## src/rtl/conv_pkg.sv

```systemverilog
// conv_pkg: shared states and defaults for the conv2d MAC sequencer
package conv_pkg;
  typedef enum logic [2:0] {CLEAR, BIAS, ACCUM, WAIT, CAPT, OUT} state_t;
  localparam int TAPS_DEF = 9;
  localparam int DW_DEF = 8;
  localparam int ACCW_DEF = 22;
  localparam int SAT_HI = 20;
  localparam int SAT_LO = 15;
endpackage

```

## src/rtl/conv_mac_seq.sv

```systemverilog
// conv_mac_seq: feeds one conv window per transaction into the signed MAC and returns its result
// Define CONV_SEQ_BIAS_EN to add a leading bias beat (only_add) to each window.
module conv_mac_seq
  import conv_pkg::*;
#(
  parameter int TAPS = TAPS_DEF,
  parameter int DW = DW_DEF,
  parameter int ACCW = ACCW_DEF
) (
  input  logic            clk,
  input  logic            rstn,
  input  logic            in_valid,
  output logic            in_ready,
  input  logic [DW-1:0]   in_pixel,
  input  logic [DW-1:0]   in_weight,
  output logic            mac_clr_n,
  output logic            mac_enable,
  output logic            mac_only_add,
  output logic [DW-1:0]   mac_din_a,
  output logic [DW-1:0]   mac_din_b,
  input  logic [DW-1:0]   mac_dout,
  input  logic [ACCW-1:0] mac_acc,
  output logic            out_valid,
  input  logic            out_ready,
  output logic [DW-1:0]   out_data,
  output logic            out_sat
);
`ifdef CONV_SEQ_BIAS_EN
  localparam state_t FIRST = BIAS;
`else
  localparam state_t FIRST = ACCUM;
`endif
  state_t state, state_nxt;
  logic [7:0] tap_cnt;
  logic hs, last, unused;
  assign in_ready = state == BIAS || state == ACCUM;
  assign hs = in_valid && in_ready;
  assign last = tap_cnt == 8'(TAPS - 1);
  assign mac_clr_n = state != CLEAR;
  assign unused = ^mac_acc[SAT_LO-1:0];
  always_comb begin
    state_nxt = state;
    case (state)
      CLEAR: state_nxt = FIRST;
      BIAS:  state_nxt = hs ? ACCUM : BIAS;
      ACCUM: state_nxt = hs && last ? WAIT : ACCUM;
      WAIT:  state_nxt = CAPT;
      CAPT:  state_nxt = OUT;
      OUT:   state_nxt = out_ready ? CLEAR : OUT;
      default: state_nxt = CLEAR;
    endcase
  end
  always_ff @(posedge clk) begin
    if (!rstn) begin
      state <= CLEAR;
      tap_cnt <= '0;
      out_valid <= 1'b0;
      out_data <= '0;
      out_sat <= 1'b0;
      mac_enable <= 1'b0;
      mac_only_add <= 1'b0;
      mac_din_a <= '0;
      mac_din_b <= '0;
    end else begin
      state <= state_nxt;
      mac_enable <= hs;
      if (hs) begin
        mac_din_a <= in_pixel;
        mac_din_b <= state == ACCUM ? in_weight : mac_din_b;
`ifdef CONV_SEQ_BIAS_EN
        mac_only_add <= state == BIAS;
`endif
      end
      if (hs && state == ACCUM) tap_cnt <= last ? '0 : tap_cnt + 8'd1;
      // positive accumulators with bits above the 8-bit output field are flagged
      if (state == CAPT) begin
        out_data <= mac_dout;
        out_valid <= 1'b1;
        out_sat <= !mac_acc[ACCW-1] && |mac_acc[SAT_HI:SAT_LO];
      end else if (state == OUT && out_ready) begin
        out_valid <= 1'b0;
      end
    end
  end
endmodule

```

## config.mk

```make
export PLATFORM = ihp-sg13g2
export DESIGN_NAME = conv_mac_seq
export DESIGN_NICKNAME = d
export VERILOG_FILES = /design/src/rtl/conv_pkg.sv /design/src/rtl/conv_mac_seq.sv
export SDC_FILE = /design/constraint.sdc
export NUM_CORES = 1
export LEC_CHECK = 0
export BUFFER_PORTS_ARGS = -buffer_cell sg13g2_buf_4
export CELL_PAD_IN_SITES_DETAIL_PLACEMENT = 0
export CELL_PAD_IN_SITES_GLOBAL_PLACEMENT = 1
export CORE_ASPECT_RATIO = 0.75
export CORE_MARGIN = 22
export CORE_UTILIZATION = 30
export DETAILED_ROUTE_END_ITERATION = 8
export MAX_ROUTING_LAYER = Metal4
export PLACE_DENSITY_LB_ADDON = 0.1
export SETUP_SLACK_MARGIN = 0.5
export SLEW_MARGIN = 20
export SYNTH_ARGS = -nofsm -noshare
export SYNTH_HDL_FRONTEND = slang
export SYNTH_SLANG_ARGS = --single-unit
```

## constraint.sdc

```tcl
create_clock -name clk -period 1.08 [get_ports clk]
set_input_delay 0 -clock clk [delete_from_list [all_inputs] [get_ports clk]]
set_output_delay 0 -clock clk [all_outputs]
set_load 0.005 [all_outputs]
```

After elaboration in Yosys (flattened, before gate mapping)
Index checks and enable logic that the tools add are counted.
- bits in registers: 38
- input port bits: 50
- output and inout port bits: 30
- word-level logic and storage cells: 34
- add/subtract/negate cells: 1
- equality and inequality tests: 6
- multiplexer cells: 7
- reduce and logical (&&, ||, !) cells: 12
- operator list (cell ; count):
    $pmux 3 s6 ; 1
    $add 8x1->8 const B ; 1
    $eq 8x4->1 const B ; 1
    $mux 8 ; 1
    $eq 3x2->1 const B ; 2
    $eq 3x3->1 const B ; 2
    $reduce_or 6->1 ; 1
    $logic_and 1x1->1 ; 5
    $eq 3x1->1 const B ; 1
    $logic_not 3->1 ; 1
    $mux 1 ; 3
    $mux 3 ; 1
    $reduce_bool 3->1 ; 1
    $mux 2 ; 1
    $reduce_and 2->1 ; 1
    $reduce_bool 2->1 ; 1
    $logic_not 1->1 ; 1
    $logic_or 1x1->1 ; 1

Longest topological paths before layout
Gate-level depths: netlist (run 1).
- depth in word-level cells: 6
- gate-level depth with buffers: 7
- gate-level depth less buffers: 4

Least setup slack after synthesis (run 1)
OpenSTA, ideal clock, no wires.
- kind: register -> register
- start: register state[0]
- end: register tap_cnt[3]
- setup time: 119 ps
- arrival: 785 ps
- data required time: 961 ps
- setup slack: 176 ps
- cell stages (with the launch flop): 7
- buffers on the path: 2
- clock period less this slack: 904 ps
- path through: dfrbpq_1 nand2b_1 buf_2 buf_2 nor3_1 xnor2_1 nor2_1
- word-level cells in the longest chain between the ends: 4
- elaborated cells between the ends (all ways): 5
- classes of those cells: 2 x eq/ne; 3 x reduce/logical
- ends and longest elaborated chain (what ; line ; text):
    from (decl) ; conv_mac_seq.sv:33 ; state_t state, state_nxt;
    from (signal assigned) ; conv_mac_seq.sv:65 ; state <= state_nxt;
    $eq 3x1->1 or $eq 3x2->1 (tied branches) ; conv_mac_seq.sv:36, conv_mac_seq.sv:74 ;
    $logic_or 1x1->1 ; conv_mac_seq.sv:36 ; assign in_ready = state == BIAS || state == ACCUM;
    $logic_and 1x1->1 ; conv_mac_seq.sv:37 ; assign hs = in_valid && in_ready;
    $logic_and 1x1->1 * ; conv_mac_seq.sv:74 ; if (hs && state == ACCUM) tap_cnt <= last ? '0 : tap_cnt + 8'd1;
    to (signal assigned) ; conv_mac_seq.sv:74 ;
    to (decl) ; conv_mac_seq.sv:34 ; logic [7:0] tap_cnt;
Every way passes the cells marked *; elsewhere a longest branch is shown, timed or not.
A chain may end at the register's enable or synchronous reset.

Worst setup path after layout (run 1)
- start: register state[0]
- end: register mac_din_a[6]
- word-level cells in the longest chain between the ends: 3
- elaborated cells between the ends (all ways): 4
- classes of those cells: 2 x eq/ne; 2 x reduce/logical
- ends and longest elaborated chain (what ; line ; text):
    $eq 3x1->1 or $eq 3x2->1 (tied branches) ; conv_mac_seq.sv:36 ;
    $logic_or 1x1->1 * ; conv_mac_seq.sv:36 ;
    $logic_and 1x1->1 * ; conv_mac_seq.sv:37 ;
    to (signal assigned) ; conv_mac_seq.sv:68 ; mac_din_a <= in_pixel;
    to (decl) ; conv_mac_seq.sv:19 ; output logic [DW-1:0] mac_din_a,
Marked as above.

==> impl_metrics.tcl, run 1 <==
set metrics [dict create \
    skew_ns 0.00916 \
    stdcell_count 363 \
    cts_tree "done" \
    crit_fanout 8 \
    reg2reg_from "state[0]$_SDFF_PN0_" \
    final.min_clock_period_ns 0.960 \
    crit_arrival_ns 1.07 \
    hold_viol 0 \
    place.gp.congestion 0.654 \
    drive_above_1_share_pct 42.4 \
    fp.coreArea_um2 10500 \
    drv_slew 0 \
    netlist.top_cell.by_area "dfrbpq_1" \
    fin_crit_sh_pct 88.9 \
    viasPerCell 4.74 \
    htreeDepth 3 \
    synth.area.top_cells "dfrbpq_1 (56%), a21oi_1 (8.0%), nand2_1 (6.8%), xnor2_1 (4.0%), nand2b_1 (3.0%)" \
    hp-start "out_ready" \
    cts_buffer_depth 2 \
    fp.dieArea_um2 22300 \
    critPathKind "reg -> reg" \
    tap_cells 0 \
    grt_pass1_vias 1982 \
    synth-warning-count 1 \
    hpwl_mm 5.67 \
    seq_area_frac_synth_pct 56.4 \
    ant_nets 0 \
    p_leak_nw 341 \
    final_nets 408 \
    die_w_um 165 \
    routedWlPerCell_um 22.0 \
    synth_area_um2 3300 \
    min_path_type "in -> reg" \
    dieHeight_um 135 \
    vias 1720 \
    vdd_drop_max_uv 6900 \
    io_buffer_count 63 \
    synthToLayoutAreaGrowth_pct 75.7 \
    drt_iter0_drc 45 \
    cts_root_buffer "buf_4" \
    setup_viol 0 \
    fin_setup_tns_ns 0 \
    grt_max_degree 9 \
    synthDominantCellAreaShare_pct 56.4 \
    dp_cells 301 \
    synth-seq-cells 38 \
    drc 0 \
    status "complete, no violations" \
    cap_violations 0 \
    cts_sinks 38 \
    relSlewSlack_pct 89.9 \
    grt_setup_unrepaired "true" \
    cp-start-kind "flip-flop" \
    cts_buffers 9 \
    crit_path_start "state[0]$_SDFF_PN0_" \
    rows 23 \
    grt_antenna_before_repair 0 \
    grt_overflow 0 \
    initial_utilization_pct 31.4 \
    syn_avg_cell_area_um2 17.1 \
    postSynthCellCount 193 \
    cp_data_required_time_ns 1.19 \
    clkTransAtPathRegs_ns 0.04 \
    diodes 0 \
    clock.fmax_mhz 1040 \
    wl_mm 7.98 \
    synth_cell_types 28 \
    clk_latency_ns 0.23 \
    tightest_slew_ns 0.252 \
    p_per_area_nw_per_um2 517 \
    track_usage_pct 7.07 \
    drv_fanout 0 \
    drtPass1Iterations 4 \
    io_pins 80 \
    grt_first_pass_wirelength_mm 12.4 \
    cp-end-kind "flip-flop" \
]
## synth_stat cells
| cell | instances |
|---|---|
| buf_1 | 5 |
| nor2_2 | 2 |
| inv_1 | 6 |
| xnor2_1 | 9 |
| nor3_1 | 3 |
| nor2b_1 | 1 |
| or2_2 | 1 |
| nand3b_1 | 1 |
| a22oi_1 | 1 |
| and2_1 | 1 |
| tiehi | 1 |
| buf_4 | 3 |
| a21oi_1 | 29 |
| o21ai_1 | 10 |
| buf_8 | 2 |
| dfrbpq_1 | 38 |
| nand2b_1 | 11 |
| or4_1 | 1 |
| tielo | 1 |
| nand2_1 | 31 |
| nand4_1 | 1 |
| nor4_1 | 8 |
| a21o_1 | 1 |
| buf_2 | 3 |
| nand3_1 | 11 |
| nor3_2 | 1 |
| nor2_1 | 10 |
| and3_1 | 1 |
## cell families (layout without fill, tap and decap cells)
logic type / Yosys count / count (layout) / synth area share (%)
AO/OA/AOI/OAI: 41 / 41 / 11.4
XOR/XNOR: 9 / 9 / 3.96
buffers and inverters: 19 / 152 / 5.66
flip-flops: 38 / 38 / 56.4
other: 2 / 39 / 0.440
AND/OR/NAND/NOR: 84 / 84 / 22.1
## stage by stage
| stage | worst slack, ns | util, % | area, um2 | hold WS [ns] | total power [W] |
|---|---|---|---|---|---|
| after global routing | 0.0606 | 55.1 | 5800 | 0.0399 | 0.00311 |
| final | 0.120 | 55.1 | 5800 | 0.0487 | 0.00300 |
| after global placement | 0.0833 | 44.0 | 4620 | 0.164 | 0.00220 |
| after floorplan | 0.185 | - | 3740 | 0.0905 | 0.00208 |
| after CTS | 0.174 | 53.5 | 5620 | 0.0333 | 0.00300 |
| after detailed placement | 0.0896 | 44.0 | 4620 | 0.164 | 0.00220 |
## placed cells by master, fill, tap and decap left out, types with 8 or more instances in the layout
cell           count
buf_4             75
nand2_2           23
dfrbpq_1          30
buf_1             25
nand3_1           11
a21oi_1           15
dlygate4sd3_1     26
nand2b_1          10
dfrbpq_2           8
nor2_1             9
tiehi             38
o21ai_1           10
buf_8             11
nand2_1            8
xnor2_1            9
a21oi_2           14
## worst max-delay path: stages, from the launching register on
cell and delay (ns):
dfrbpq_2 0.22, xnor2_1 0.13, nor3_2 0.15, buf_2 0.12, buf_8 0.08, nand2b_1 0.08, a21oi_2 0.06
## report_power, final
group	switching (W)	total (W)	internal, W
Combinational	0.000128	0.000333	0.000205
Sequential	0.0000150	0.00196	0.00194
Clock	0.000346	0.000709	0.000363
## final timing paths
path                                to  slack [ns]  cells after the start
max          mac_din_a[6]$_SDFFE_PN0P_        0.12                      6
min reg2reg   out_data[0]$_SDFFE_PN0P_        0.30                      2
max reg2reg  mac_din_a[6]$_SDFFE_PN0P_        0.12                      6
min                state[2]$_SDFF_PN0_        0.05                      4
## repair_timing
item	CTS	global route
setup endpoints to repair	40	42
hold endpoints to repair	27	0
gates resized for setup	42	27
setup buffers	17	3
pin swaps	19	12
hold buffers	26	0
## routing by layer
layer / routed length [um] / global-route usage, %
Metal4: 4 / 0
Metal3: 3530 / 8.53
Metal5: 0 / -
Metal2: 4450 / 12.2
## state kept, by name (all words and copies together) (netlist names)
signal and count:
mac_din_b 8, out_data 8, mac_din_a 8, tap_cnt 8, out_valid 1, mac_enable 1
out_sat 1, state 3
## cell type report
class | instances | area (um2)
Clock buffer | 14 | 167
Clock inverter | 2 | 10.9
Fill cell | 593 | 4720
Inverter | 6 | 45.4
Multi-Input combinational cell | 134 | 1490
Sequential cell | 38 | 1880
Tie cell | 39 | 283
Timing Repair Buffer | 130 | 1920
Note: power is estimated with default switching activity, not from simulation.
==> run 2: changes to the inputs <==
--- a/config.mk
+++ b/config.mk
@@ -11,9 +11,11 @@
 export CORE_ASPECT_RATIO = 0.75
 export CORE_MARGIN = 22
 export CORE_UTILIZATION = 30
+export CTS_CLUSTER_SIZE = 6
 export DETAILED_ROUTE_END_ITERATION = 8
 export MAX_ROUTING_LAYER = Metal4
 export PLACE_DENSITY_LB_ADDON = 0.1
+export REMOVE_ABC_BUFFERS = 1
 export SETUP_SLACK_MARGIN = 0.5
 export SLEW_MARGIN = 20
 export SYNTH_ARGS = -nofsm -noshare
==> constraint.sdc (replaced) <==
create_clock -name clk -period 1.08 [get_ports clk]
set_input_delay 0.054 -clock clk [delete_from_list [all_inputs] [get_ports clk]]
set_output_delay 0.054 -clock clk [all_outputs]
set_load 0.005 [all_outputs]
==> run 2 against run 1 <==
  * Power shrank 1.2%
  * Count of clock-buffer cells in the layout fell by 5
  * Sequential share of layout area is 0.27 points lower
  * Combinational power up 10%
  * Final area increased by 3.3%
  * Sequential power is essentially flat
  * Critical path depth stayed put
  * Via count increased by 2.5%
  * Clock power decreased by 11%
  * Register-to-register slack gained 0.06 ns
  * Utilization is 1.8 points higher
  * Fmax grew 7.2%
  * Highest routed layer unchanged
==> impl_metrics.tcl, run 2 (synthesized netlist as in run 1, its figures left out) <==
set metrics [dict create \
    dieHeight_um 135 \
    critPathBufInv 2 \
    grt_setup_unrepaired "true" \
    initial_utilization_pct 31.4 \
    routedWlPerCell_um 21.5 \
    io_buffer_count 63 \
    critPathTopFamily "simple AND/OR/NAND/NOR gates" \
    cp-start-kind "flip-flop" \
    fp.dieArea_um2 22300 \
    synthToLayoutAreaGrowth_pct 81.5 \
    tightest_slew_ns 0.220 \
    relSlewSlack_pct 91.2 \
    cp-end-kind "flip-flop" \
    grt_antenna_before_repair 0 \
    clkTransAtPathRegs_ns 0.04 \
    drtPass1Iterations 4 \
    drv_slew 0 \
    rows 23 \
    diodes 0 \
    final_nets 428 \
    die_w_um 165 \
    critical_path.max_stage_delay_ns 0.20 \
    skew_ns 0.00395 \
    critPathKind "reg -> reg" \
    cap_violations 0 \
    grt_first_pass_wirelength_mm 12.4 \
    layout_commonest_cell "buf_4" \
    finalWorstSetupSlack_ns 0.185 \
    drv_fanout 0 \
    p_total_w 0.00296 \
    layout_common_cells "buf_4 (50), buf_1 (42), tiehi (38)" \
    hpwl_mm 5.66 \
    grt_overflow 0 \
    cpMaxStageDelayCell "dfrbpq_2" \
    cts_buffers 9 \
    final.min_clock_period_ns 0.895 \
    status "complete, no violations" \
    min_path_type "in -> reg" \
    vias 1763 \
    clock.fmax_mhz 1120 \
    cp_data_required_time_ns 1.19 \
    setup_viol 0 \
    fin_crit_sh_pct 82.9 \
    cts_tree "done" \
    io_pins 80 \
    viasPerCell 4.66 \
    drt_iter0_drc 75 \
    final_core_util_pct 57.0 \
    drc 0 \
    cts_root_buffer "buf_4" \
    cts_buffer_depth 2 \
    vdd_drop_max_uv 8030 \
    grt_pass1_vias 1953 \
    hold_viol 0 \
    clk_latency_ns 0.22 \
    wl_mm 8.12 \
    ant_nets 0 \
    p_leak_nw 333 \
    fin_setup_tns_ns 0 \
    crit_chain "nand2b_2, buf_8, buf_1, nor4_2, xnor2_1, nor2_1" \
    pre_cts_slack_ns 0.125 \
    cts_sinks 38 \
    drive_above_1_share_pct 43.7 \
    p_per_area_nw_per_um2 495 \
    track_usage_pct 7.13 \
    tap_cells 0 \
    htreeDepth 3 \
    place.gp.congestion 0.647 \
    crit_arrival_ns 1.01 \
    grt_max_degree 9 \
    crit_fanout 8 \
    fp.coreArea_um2 10500 \
]
==> run 2: cell types whose count changed in the layout (fill, tap and decap cells not counted), moves of 4 or more <==
cell,change
dfrbpq_2,+25
nand2_2,-10
buf_2,+4
buf_8,+23
a21oi_1,+7
buf_1,+17
dfrbpq_1,-25
buf_4,-25
a21oi_2,-7
nand2_1,+10
==> run 2: power breakdown <==
group / switching (W) / internal (W)
clock network: 0.000317 / 0.000311
logic: 0.000132 / 0.000234
registers: 0.0000164 / 0.00195
==> run 2: path summary, 6_finish.rpt <==
path / from / end / slack, ns / cells past startpoint
hold / removal: mac_dout[4] / out_data[4]$_SDFFE_PN0P_ / 0.01 / 3
hold reg to reg: out_data[4]$_SDFFE_PN0P_ / out_data[4]$_SDFFE_PN0P_ / 0.32 / 2
setup reg to reg: state[0]$_SDFF_PN0_ / tap_cnt[7]$_SDFFE_PN0P_ / 0.19 / 6
setup / recovery: state[0]$_SDFF_PN0_ / tap_cnt[7]$_SDFFE_PN0P_ / 0.19 / 6
==> run 2: per-stage QoR <==
| stage | area [um2] | cells | hold WS (ns) |
|---|---|---|---|
| 5_1_grt | 5990 | 378 | 0.00205 |
| 3_3_place_gp | 4520 | 303 | 0.216 |
| 6_report | 5990 | 378 | 0.0121 |
| 3_5_place_dp | 4520 | 303 | 0.216 |
| 2_1_floorplan | 3410 | 217 | 0.141 |
| 4_1_cts | 5570 | 367 | 0.00142 |
==> run 2: worst register-to-register path, stage delays in order (launching register included) <==
cell	delay, ns
dfrbpq_2	0.20
nand2b_2	0.13
buf_8	0.10
buf_1	0.07
nor4_2	0.13
xnor2_1	0.11
nor2_1	0.04
==> run 2: layout make-up <==
class | instances | area [um2]
Fill cell | 593 | 4530
Timing Repair Buffer | 150 | 2180
Sequential cell | 38 | 1920
Multi-Input combinational cell | 134 | 1440
Tie cell | 39 | 283
Clock buffer | 9 | 131
Inverter | 6 | 32.7
Clock inverter | 2 | 10.9
==> run 2: timing repair <==
action	in CTS	in global routing
gates resized for setup	59	60
pin swaps	17	25
hold endpoints to repair	25	0
setup buffers	29	11
hold buffers	24	0
gates cloned	0	0
setup endpoints to repair	63	67
==> run 2: layer usage <==
layer	part of all wire, %	track usage (%)	routed length, um
Metal2	56	12.2	4530
Metal3	43	8.69	3520
Metal4	0.73	0	59
Metal5	0	-	0
